File: config.mk
export PLATFORM = ihp-sg13g2
export DESIGN_NAME = multi_key_debounce_sched
export DESIGN_NICKNAME = d
export VERILOG_FILES = /design/src/rtl/multi_key_debounce_sched.sv
export SDC_FILE = /design/constraint.sdc
export NUM_CORES = 1
export LEC_CHECK = 0
export BUFFER_PORTS_ARGS = -buffer_cell sg13g2_buf_2
export CAP_MARGIN = 20
export CORE_MARGIN = 20
export CORE_UTILIZATION = 23
export DETAILED_ROUTE_END_ITERATION = 10
export GPL_ROUTABILITY_DRIVEN = 0
export SETUP_SLACK_MARGIN = 0.5
export SLEW_MARGIN = 20
export SYNTH_ARGS = -nofsm -noshare
export SYNTH_HDL_FRONTEND = slang
export SYNTH_SLANG_ARGS = --single-unit
File: constraint.sdc
create_clock -name clk_i -period 3.5 [get_ports clk_i]
set_clock_uncertainty 0.15 [all_clocks]
set_input_delay 0.175 -clock clk_i [delete_from_list [all_inputs] [get_ports clk_i]]
set_output_delay 0.175 -clock clk_i [all_outputs]
set_load 0.02 [all_outputs]
File: src/rtl/multi_key_debounce_sched.sv
// multi_key_debounce_sched
// Debounces KEY_CNT raw key inputs using one shared glitch timer. Keys whose
// synchronised level differs from their debounced level are granted the timer
// in round-robin order; a new level is committed only after it has been
// stable for G+1 consecutive samples, G = max(1, CLK_FREQ_MHZ*GLITCH_TIME_NS/1000).
//
// Optional feature macro: KEY_RELEASE_STB_EN
//   defined   : release commits pulse key_released_stb_o[idx]
//   undefined : key_released_stb_o is tied to 0
//
// Ports
//   clk_i              : clock, rising edge
//   rst_n_i            : synchronous active-low reset
//   key_i              : raw asynchronous keys, 1 = pressed
//   key_state_o        : debounced level per key
//   key_pressed_stb_o  : one-cycle strobe on a committed 0->1 transition
//   key_released_stb_o : one-cycle strobe on a committed 1->0 transition
//   busy_o             : timer allocated (TIMING or COMMIT)
//   grant_idx_o        : index of the key currently owning the timer
module multi_key_debounce_sched #(
   parameter int unsigned CLK_FREQ_MHZ   = 150,
   parameter int unsigned GLITCH_TIME_NS = 100,
   parameter int unsigned KEY_CNT        = 4
) (
   input  logic                clk_i,
   input  logic                rst_n_i,
   input  logic [KEY_CNT-1:0]  key_i,
   output logic [KEY_CNT-1:0]  key_state_o,
   output logic [KEY_CNT-1:0]  key_pressed_stb_o,
   output logic [KEY_CNT-1:0]  key_released_stb_o,
   output logic                busy_o,
   output logic [((KEY_CNT > 1) ? $clog2(KEY_CNT) : 1)-1:0] grant_idx_o
);

   localparam int unsigned G_RAW = (CLK_FREQ_MHZ * GLITCH_TIME_NS) / 1000;
   localparam int unsigned G     = (G_RAW < 1) ? 1 : G_RAW;
   localparam int unsigned TW    = $clog2(G + 1);
   localparam int unsigned IW    = (KEY_CNT > 1) ? $clog2(KEY_CNT) : 1;

   typedef enum logic [1:0] {
      IDLE   = 2'd0,
      TIMING = 2'd1,
      COMMIT = 2'd2
   } state_t;

   state_t              state, state_nxt;
   logic [KEY_CNT-1:0]  sync1, key_s;
   logic [KEY_CNT-1:0]  key_state, key_state_nxt;
   logic [KEY_CNT-1:0]  press_stb, press_nxt;
   logic [IW-1:0]       idx, idx_nxt;
   logic [IW-1:0]       rr, rr_nxt;
   logic [IW-1:0]       idx_inc;
   logic [IW-1:0]       pick;
   logic                found;
   logic                tgt, tgt_nxt;
   logic [TW-1:0]       timer, timer_nxt;
   logic                busy, busy_nxt;
   logic [KEY_CNT-1:0]  mismatch;

`ifdef KEY_RELEASE_STB_EN
   logic [KEY_CNT-1:0]  rel_stb, rel_nxt;
`endif

   assign mismatch = key_s ^ key_state;

   // Successor of the granted index, wrapping at KEY_CNT-1
   assign idx_inc = (idx == IW'(KEY_CNT - 1)) ? '0 : idx + IW'(1);

   // Round-robin search: first mismatching key at or after rr
   always_comb begin
      found = 1'b0;
      pick  = '0;
      for (int unsigned i = 0; i < KEY_CNT; i++) begin
         int unsigned s;
         s = 32'(rr) + i;
         if (s >= KEY_CNT) s = s - KEY_CNT;
         if (!found && mismatch[IW'(s)]) begin
            found = 1'b1;
            pick  = IW'(s);
         end
      end
   end

   // Next-state and datapath logic
   always_comb begin
      state_nxt     = state;
      idx_nxt       = idx;
      tgt_nxt       = tgt;
      timer_nxt     = timer;
      rr_nxt        = rr;
      key_state_nxt = key_state;
      press_nxt     = '0;
`ifdef KEY_RELEASE_STB_EN
      rel_nxt       = '0;
`endif
      case (state)
         IDLE: begin
            if (found) begin
               idx_nxt   = pick;
               tgt_nxt   = key_s[pick];
               timer_nxt = TW'(G - 1);
               state_nxt = TIMING;
            end
         end
         TIMING: begin
            if (key_s[idx] != tgt) begin
               // glitch: give up without touching outputs
               state_nxt = IDLE;
               rr_nxt    = idx_inc;
            end else if (timer == '0) begin
               state_nxt = COMMIT;
               rr_nxt    = idx_inc;
            end else begin
               timer_nxt = timer - TW'(1);
            end
         end
         COMMIT: begin
            key_state_nxt[idx] = tgt;
            if (tgt) begin
               press_nxt[idx] = 1'b1;
            end
`ifdef KEY_RELEASE_STB_EN
            else begin
               rel_nxt[idx] = 1'b1;
            end
`endif
            state_nxt = IDLE;
         end
         default: state_nxt = IDLE;
      endcase
      busy_nxt = (state_nxt == TIMING) || (state_nxt == COMMIT);
   end

   // State, synchroniser and output registers
   always_ff @(posedge clk_i) begin
      if (!rst_n_i) begin
         state     <= IDLE;
         sync1     <= '0;
         key_s     <= '0;
         key_state <= '0;
         press_stb <= '0;
         idx       <= '0;
         rr        <= '0;
         tgt       <= 1'b0;
         timer     <= '0;
         busy      <= 1'b0;
      end else begin
         state     <= state_nxt;
         sync1     <= key_i;
         key_s     <= sync1;
         key_state <= key_state_nxt;
         press_stb <= press_nxt;
         idx       <= idx_nxt;
         rr        <= rr_nxt;
         tgt       <= tgt_nxt;
         timer     <= timer_nxt;
         busy      <= busy_nxt;
      end
   end

`ifdef KEY_RELEASE_STB_EN
   // Release strobe register
   always_ff @(posedge clk_i) begin
      if (!rst_n_i) begin
         rel_stb <= '0;
      end else begin
         rel_stb <= rel_nxt;
      end
   end
   assign key_released_stb_o = rel_stb;
`else
   assign key_released_stb_o = '0;
`endif

   assign key_state_o       = key_state;
   assign key_pressed_stb_o = press_stb;
   assign busy_o            = busy;
   assign grant_idx_o       = idx;

endmodule
==> impl_metrics.tcl, run 1 <==
set metrics [dict create \
    status "complete, no violations" \
    grt_max_degree 9 \
    postCtsSetupBuffers 0 \
    ys.flop_type "dfrbpq_1" \
    yosys.area_share.simple 0.215 \
    cts_hold_buf 5 \
    seq_area_frac_synth 0.543 \
    leakagePower_nw 484 \
    antenna_found_initial 0 \
    layout.nets 203 \
    vias 1053 \
    drt-metal2-wl_mm 1.97 \
    drv_cap 0 \
    cts_root_buffer "buf_4" \
    grt_usage 0.0274 \
    startpoint "key_state_o[1]$_SDFFE_PN0P_" \
    cts_tree "done" \
    powerDensity_mw_per_mm2 216 \
    tightestPinTransition_ns 0.319 \
    yosys_warnings 1 \
    crit_chain "xor2_1 -> o21ai_1 -> a221oi_1 -> mux2_1 -> mux2_1 -> a21oi_2" \
    area_growth_syn_to_layout_pct 19.6 \
    required_ns 3.43 \
    path_delay_family "compound AO/OA/AOI/OAI gates" \
    timing.rr.end "tgt$_SDFFE_PN0P_" \
    crit_fanout 5 \
    htreeDepth 2 \
    crit_type "reg -> reg" \
    worstSetupStartpointType "flop" \
    cts_buffers 5 \
    drt_pass1_iterations 4 \
    ios 21 \
    tns_ns 0 \
    crit_slowest_cell "a221oi_1" \
    hold_viol_final 0 \
    synthMuxAreaShare 0.0660 \
    synthXorXnorAreaFrac 0.0459 \
    layout-drive-gt1-share 0.128 \
    min_to "key_s[3]$_SDFF_PN0_" \
    path_buf_inv 0 \
    portBuffers 16 \
    rsz0062_at_grt "false" \
    rrSetupSlack_ns 2.05 \
    ys_ff_latch 28 \
    syn-instance-count 142 \
    wl_metal4_um 55 \
    cp-end-kind "flop" \
    synth_area_per_cell_um2 17.8 \
    wirelength_mm 3.99 \
    drt-initial-drc-count 41 \
    num_tap_cells 0 \
    arrival_ns 1.38 \
    r2r_cells 6 \
    wl_per_cell_um 20.4 \
    grt_first_pass_wirelength_mm 6.44 \
    rows 27 \
    drcViolationCount 0 \
    route.metal3.wl_mm 1.96 \
    synth_area_mm2 0.00253 \
    max_stage_delay_ns 0.22 \
    min_from "sync1[3]$_SDFF_PN0_" \
    drv_fanout 0 \
    antenna_cells 0 \
    p_total_mw 0.652 \
    final.period_utilization 0.415 \
    routed_via_density 5.40 \
    holdPathStages 1 \
    clock.fmax_mhz 688 \
    initial_core_util 0.237 \
    maxSlewViolCount 0 \
    detail-route-antenna-nets 0 \
    crit_top_cell "mux2_1" \
    fp.dieArea_mm2 0.0210 \
    r2r_start "key_state_o[1]$_SDFFE_PN0P_" \
    dp_hpwl_mm 3.17 \
    clk_latency_ns 0.20 \
    ir_worst_vdd_uv 1430 \
    synth_compound_area_frac 0.0832 \
    die_y_um 145 \
    grt_pass1_vias 1115 \
    cts.sinks 28 \
    hp-class "reg -> reg" \
    cts_buffer_depth 2 \
    ctsResizeCount 0 \
    ys_types 30 \
    finalCriticalPeriod_ns 1.45 \
    clkTransAtPathRegs_ns 0.05 \
    max_slew_margin 0.873 \
    highest_layer "Metal5" \
    setup_viol 0 \
    grt_remaining_overflow 0 \
    fp.dieW_um 145 \
    synth_comb_area_leader "simple AND/OR/NAND/NOR gates" \
    core_area_mm2 0.0107 \
]
-- registers in the layout, summed over array words and instances, names as in the netlist, 2 cells and up --
register,cells
grant_idx_o,2
key_state_o,4
state,2
sync1,4
rr,2
timer,4
key_s,4
key_pressed_stb_o,4
-- final cells by class --
cell class / count / area, um2
Fill cell: 742 / 7660
Sequential cell: 28 / 1370
Multi-Input combinational cell: 95 / 1040
Timing Repair Buffer: 25 / 256
Tie cell: 32 / 232
Clock buffer: 5 / 72.6
Inverter: 10 / 54.4
-- synth_stat cells (2+ instances only) --
library cell  number  area (um2)
nand2b_1           3        27.2
and2_1            13         118
nor2b_1            3        27.2
a21oi_1            9        81.6
o21ai_1            7        63.5
nand3_1            4        36.3
xnor2_1            4        58.1
buf_1              7        50.8
dfrbpq_1          28        1370
inv_1             10        54.4
nand3b_1           2        25.4
mux2_1             6         109
xor2_1             4        58.1
nor3_1             8        72.6
nand2_1            7        50.8
nor2_1             8        58.1
or4_1              2        29.0
a22oi_1            2        21.7
nor4_1             3        32.7
a221oi_1           2        29.0
-- where the power goes --
group          total [mW]  switching [mW]  internal (mW)
clock               0.117          0.0639         0.0529
sequential          0.471          0.0143          0.456
combinational      0.0639          0.0356         0.0283
total               0.652           0.114          0.538
-- worst max-delay path by stage --
stage                                        to  slack (ns)  cells after the start
after global routing      timer[2]$_SDFFE_PN0P_        1.93                      6
after CTS                      tgt$_SDFFE_PN0P_        2.04                      6
after floorplan                tgt$_SDFFE_PN0P_        2.13                      6
after global placement         tgt$_SDFFE_PN0P_        2.07                      6
after detailed placement       tgt$_SDFFE_PN0P_        2.05                      6
final                          tgt$_SDFFE_PN0P_        2.05                      6
-- cell usage in the layout (no fill, tap or decap), types with 4 or more instances in the layout --
cell           synthesis  final
o21ai_1                7      7
xor2_1                 4      4
inv_1                 10     10
tielo                  1      4
nand3_1                4      4
nand2_1                7      7
a21oi_1                9      9
dlygate4sd3_1          0      5
buf_4                  0      5
nor2_1                 8      8
mux2_1                 6      6
buf_1                  7      4
tiehi                  1     28
xnor2_1                4      4
buf_2                  0     16
dfrbpq_1              28     28
and2_1                13     13
nor3_1                 8      8
-- per-layer routing --
metal,up-vias,global-route usage
Metal4,2,0
Metal1,582,-
Metal2,450,0.0584
Metal5,-,0
Metal3,19,0.0517
-- stage by stage --
stage | std cells | instance area, um2 | setup WS [ns] | hold WS (ns) | util
floorplan | 172 | 2750 | 2.13 | 0.0986 | -
global placement | 185 | 2870 | 2.07 | 0.101 | 0.269
detailed placement | 185 | 2870 | 2.05 | 0.103 | 0.269
CTS | 195 | 3020 | 2.04 | 0.116 | 0.283
global route | 195 | 3020 | 1.93 | 0.125 | 0.283
finish | 195 | 3020 | 2.05 | 0.114 | 0.283
-- logic make-up (layout without fill, tap and decap cells) --
group                     after synthesis  count (layout)
AOI/OAI and AO/OA                      21              21
DFF                                    28              28
and+or+nand+nor                        58              58
buffers and inverters                  17              40
muxes                                   8               8
other                                   2              32
xor gates and xnor gates                8               8
No activity file was read; power rests on OpenSTA's default activity.
==> inputs of run 2 (changes only) <==
==> constraint.sdc (replaced) <==
create_clock -name clk_i -period 1.45 [get_ports clk_i]
set_clock_uncertainty 0.15 [all_clocks]
set_input_delay 0.0725 -clock clk_i [delete_from_list [all_inputs] [get_ports clk_i]]
set_output_delay 0.0725 -clock clk_i [all_outputs]
set_load 0.02 [all_outputs]
==> run 2 against run 1 <==
  * Critical path depth did not move
  * Final area rose by 17%
  * Final cell count grew 17%
  * Combinational power rose to 3.8 times the previous value
  * Non-clock buffer count rose by 32
  * First-iteration DRC count increased by 56%
  * Worst hold slack got worse by 0.056 ns
  * Sequential cell count unchanged
  * Clock-buffer cell count rose by 1
  * Clock power rose to 2.5 times the previous value
  * Sequential share of layout area shrank 6.3 points
  * Via count increased by 12%
  * Critical endpoint unchanged
  * Largest cell class unchanged
  * Highest routed layer is now Metal4
==> impl_metrics.tcl, run 2 (synthesis results as in run 1) <==
set metrics [dict create \
    drt-initial-drc-count 64 \
    htreeDepth 2 \
    crit_chain "xor2_1 -> o21ai_1 -> a221oi_1 -> mux2_1 -> mux2_1 -> a21oi_2" \
    setup_viol 0 \
    max_slew_margin 0.900 \
    detail-route-antenna-nets 0 \
    vias 1183 \
    cts_root_buffer "buf_4" \
    path_delay_family "compound AO/OA/AOI/OAI gates" \
    final_cells 228 \
    crit_top_cell "mux2_1" \
    cts.sinks 28 \
    dp_hpwl_mm 3.14 \
    powerDensity_mw_per_mm2 471 \
    p_total_mw 1.67 \
    grt_max_degree 9 \
    dp.cells 190 \
    leakagePower_nw 463 \
    finalCriticalPeriod_ns 1.35 \
    initial_core_util 0.237 \
    die_y_um 145 \
    num_tap_cells 0 \
    ir_worst_vdd_uv 4470 \
    crit_slowest_cell "a221oi_1" \
    drv_cap 0 \
    clock.fmax_mhz 739 \
    routed_via_density 5.19 \
    grt_first_pass_wirelength_mm 6.88 \
    ios 21 \
    layout-drive-gt1-share 0.294 \
    drt-metal2-wl_mm 2.50 \
    fp.dieArea_mm2 0.0210 \
    antenna_found_initial 0 \
    wl_per_cell_um 20.3 \
    wl_metal4_um 120 \
    maxSlewViolCount 0 \
    cts_buffers 5 \
    seq_power_share 0.680 \
    rsz0062_at_grt "true" \
    fp.dieW_um 145 \
    crit_type "reg -> reg" \
    cp-end-kind "flop" \
    portBuffers 16 \
    combPwrFrac 0.144 \
    tightestPinTransition_ns 0.251 \
    clkTransAtPathRegs_ns 0.05 \
    status "complete, no violations" \
    rrSetupSlack_ns 0.1 \
    route.metal3.wl_mm 2.01 \
    grt_usage 0.0289 \
    drv_fanout 0 \
    required_ns 1.38 \
    clockPowerShare 0.176 \
    grt_pass1_vias 1122 \
    clk_latency_ns 0.20 \
    intPower_mw 1.36 \
    core_area_mm2 0.0107 \
    area_growth_syn_to_layout_pct 40.3 \
    switchingPower_mw 0.314 \
    final.period_utilization 0.934 \
    hp-class "in -> reg" \
    crit_fanout 3 \
    grt_remaining_overflow 0 \
    arrival_ns 1.29 \
    rows 27 \
    p_sw_frac 0.188 \
    layout_commonest_cell "tiehi" \
    cts_tree "done" \
    cts_buffer_depth 2 \
    n_fill_cell 709 \
    drcViolationCount 0 \
    layout.nets 235 \
    tns_ns 0 \
    hold_viol_final 0 \
    antenna_cells 0 \
    max_stage_delay_ns 0.21 \
    drt_pass1_iterations 4 \
    path_buf_inv 0 \
    worstSetupStartpointType "flop" \
    mostFrequentLayoutCells "tiehi (28), buf_1 (24), buf_2 (23)" \
    wirelength_mm 4.64 \
]
run 2: cell types whose count changed in the layout (fill, tap and decap cells not counted), sizes merged:
cell  previous run  this run
buf             25        58
run 2: layout make-up:
class	count	area (um2)	area share
Inverter	10	56.2	0.0159
Sequential cell	28	1390	0.391
Tie cell	32	232	0.0655
Multi-Input combinational cell	95	1160	0.327
Timing Repair Buffer	57	633	0.179
Clock buffer	6	79.8	0.0225
run 2: metrics by stage:
stage	instance area, um2	worst slack [ns]	hold slack (ns)	util
detailed placement	2930	0.0583	0.0788	0.274
global placement	2930	0.102	0.0785	0.274
CTS	3380	0.163	0.0620	0.317
finish	3550	0.0960	0.0580	0.332
global route	3550	0.0198	0.0711	0.332
floorplan	2770	0.129	0.00904	-
run 2: worst paths after layout:
path / startpoint / end / cells after the start
setup / recovery: key_s[1]$_SDFF_PN0_ / tgt$_SDFFE_PN0P_ / 6
hold / removal: rst_n_i / key_state_o[3]$_SDFFE_PN0P_ / 3
setup reg to reg: key_s[1]$_SDFF_PN0_ / tgt$_SDFFE_PN0P_ / 6
hold reg to reg: sync1[2]$_SDFF_PN0_ / key_s[2]$_SDFF_PN0_ / 1
run 2: power by group through the flow:
stage	clock [mW]	sequential (mW)	combinational, mW
floorplan	0	1.14	0.116
global placement	0	1.14	0.159
detailed placement	0	1.15	0.160
CTS	0.305	1.13	0.211
global route	0.325	1.14	0.263
finish	0.295	1.14	0.240
run 2: per-layer routing:
layer / part of all wire / track usage / vias up
Metal5: 0 / 0 / -
Metal4: 0.026 / 0 / 0
Metal3: 0.43 / 0.0490 / 29
Metal2: 0.54 / 0.0689 / 506
Metal1: - / - / 648
run 2: repair_timing:
action                                  CTS  global route
setup buffers                            22             5
endpoints found under the setup margin   17            22
gates resized for setup                  27            17
hold endpoints to repair                  7             0
pin swaps                                20            16
hold buffers                              5             0
run 2: worst min-delay path, stage by stage:
cell	delay (ns)
buf_2	0.06
buf_1	0.15
and2_1	0.10
==> inputs of run 3 (changes only) <==
--- a/config.mk
+++ b/config.mk
@@ -5,11 +5,11 @@
 export SDC_FILE = /design/constraint.sdc
 export NUM_CORES = 1
 export LEC_CHECK = 0
-export BUFFER_PORTS_ARGS = -buffer_cell sg13g2_buf_2
 export CAP_MARGIN = 20
 export CORE_MARGIN = 20
 export CORE_UTILIZATION = 23
 export DETAILED_ROUTE_END_ITERATION = 10
+export DONT_BUFFER_PORTS = 1
 export GPL_ROUTABILITY_DRIVEN = 0
 export SETUP_SLACK_MARGIN = 0.5
 export SLEW_MARGIN = 20
==> run 3 against run 2 <==
  * The run now ends with negative hold slack unresolved
  * Final cell count shrank 2.2%
  * Utilization decreased by 0.068 points
  * Maximum frequency rose by 2.2%
  * Sequential power hardly changed
  * Critical endpoint unchanged
  * Largest cell class unchanged
==> impl_metrics.tcl, run 3 (synthesis results as in run 1) <==
set metrics [dict create \
    status "finished, violations left" \
    violations "negative hold slack" \
    route.metal3.wl_mm 2.07 \
    ios 21 \
    drcViolationCount 0 \
    num_tap_cells 0 \
    combPwrFrac 0.146 \
    grt_pass1_vias 1120 \
    routed_via_density 5.27 \
    intPower_mw 1.38 \
    final.period_utilization 0.914 \
    maxSlewViolCount 0 \
    cts_buffers 5 \
    core_area_mm2 0.0107 \
    max_stage_delay_ns 0.27 \
    cts_root_buffer "buf_4" \
    dp_hpwl_mm 3.10 \
    clockPowerShare 0.183 \
    hp-class "in -> reg" \
    clock.fmax_mhz 755 \
    cts.sinks 28 \
    finalCriticalPeriod_ns 1.32 \
    drt-initial-drc-count 56 \
    p_sw_frac 0.188 \
    cts_tree "done" \
    layout.nets 228 \
    htreeDepth 2 \
    leakagePower_nw 464 \
    drv_cap 0 \
    worstSetupStartpointType "flop" \
    wl_per_cell_um 21.6 \
    drt-metal2-wl_mm 2.56 \
    wirelength_mm 4.81 \
    antenna_cells 0 \
    setup_ws_ns 0.125 \
    arrival_ns 1.26 \
    crit_type "reg -> reg" \
    grt_max_degree 17 \
    tightestPinTransition_ns 0.261 \
    cts_buffer_depth 2 \
    ir_worst_vdd_uv 3870 \
    rows 27 \
    drt_pass1_iterations 4 \
    post-route-util 0.331 \
    die_y_um 145 \
    layout-drive-gt1-share 0.247 \
    mostFrequentLayoutCells "tiehi (28), buf_1 (27), dfrbpq_1 (17)" \
    grt_usage 0.0304 \
    required_ns 1.39 \
    hold_viol_final 9 \
    fp.dieW_um 145 \
    grt_first_pass_wirelength_mm 7.03 \
    tns_ns 0 \
    portBuffers 0 \
    cp-end-kind "flop" \
    fp.dieArea_mm2 0.0210 \
    drv_fanout 0 \
    post-place-ws_ns 0.0844 \
    placed_cell_area_mm2 0.00281 \
    clkTransAtPathRegs_ns 0.05 \
    highest_layer "Metal4" \
    initial_core_util 0.237 \
    switchingPower_mw 0.320 \
    clk_latency_ns 0.20 \
    whs_ns -0.188 \
    seq_power_share 0.671 \
    grt_remaining_overflow 0 \
    setup_viol 0 \
    antenna_found_initial 0 \
    vias 1176 \
    crit_fanout 4 \
    powerDensity_mw_per_mm2 480 \
    detail-route-antenna-nets 0 \
    max_slew_margin 0.896 \
    wl_metal4_um 180 \
    crit_chain "xor2_1 -> a221oi_1 -> or4_1 -> and4_1 -> mux2_1 -> a21oi_2" \
    layout_commonest_cell "tiehi" \
    fin_area_mm2 0.00354 \
    n_fill_cell 704 \
    crit_slowest_cell "a221oi_1" \
    cts_hold_buf 14 \
    area_growth_syn_to_layout_pct 40.1 \
    rsz0062_at_grt "true" \
]
[run 3: area by class of cell]
class	instances	area, um2	area share
Timing Repair Buffer	50	597	0.169
Sequential cell	28	1390	0.393
Inverter	10	56.2	0.0159
Clock buffer	8	94.3	0.0267
Multi-Input combinational cell	95	1170	0.330
Tie cell	32	232	0.0656
[run 3: final timing paths]
| kind | from | to | slack, ns | depth (start not counted) |
|---|---|---|---|---|
| max | key_state_o[1]$_SDFFE_PN0P_ | tgt$_SDFFE_PN0P_ | 0.13 | 6 |
| min | rst_n_i | key_state_o[1]$_SDFFE_PN0P_ | -0.19 | 1 |
| max reg2reg | key_state_o[1]$_SDFFE_PN0P_ | tgt$_SDFFE_PN0P_ | 0.13 | 6 |
| min reg2reg | timer[3]$_SDFFE_PN0P_ | timer[3]$_SDFFE_PN0P_ | 0.17 | 2 |
[run 3: stage by stage]
stage,std cells,power [mW],hold WS [ns]
3_5_place_dp,178,1.29,0.0147
4_1_cts,216,1.67,-0.188
3_3_place_gp,178,1.29,0.0154
6_report,223,1.70,-0.188
2_1_floorplan,172,1.26,0.00904
5_1_grt,223,1.76,-0.192
[run 3: metal layers]
layer | up-vias | track usage
Metal1 | 638 | -
Metal2 | 505 | 0.0738
Metal4 | 0 | 0
Metal5 | - | 0
Metal3 | 33 | 0.0503
[run 3: what timing repair did]
action | in CTS | in global routing
endpoints found under the setup margin | 18 | 20
gates resized for setup | 31 | 15
setup buffers | 16 | 7
hold endpoints to repair | 22 | 9
pin swaps | 19 | 16
[run 3: power groups by stage]
stage          Combinational, mW  Clock [mW]  Sequential [mW]
3_3_place_gp               0.144           0             1.15
3_5_place_dp               0.145           0             1.15
2_1_floorplan              0.116           0             1.14
4_1_cts                    0.207       0.328             1.14
5_1_grt                    0.270       0.350             1.14
6_report                   0.248       0.311             1.14
[run 3: worst max-delay path, delay by kind of cell, from the launching register on]
family | cells | cell delay, ns
simple gates | 2 | 0.33
compound gates | 2 | 0.32
xor+xnor | 1 | 0.12
flops | 1 | 0.20
mux | 1 | 0.10
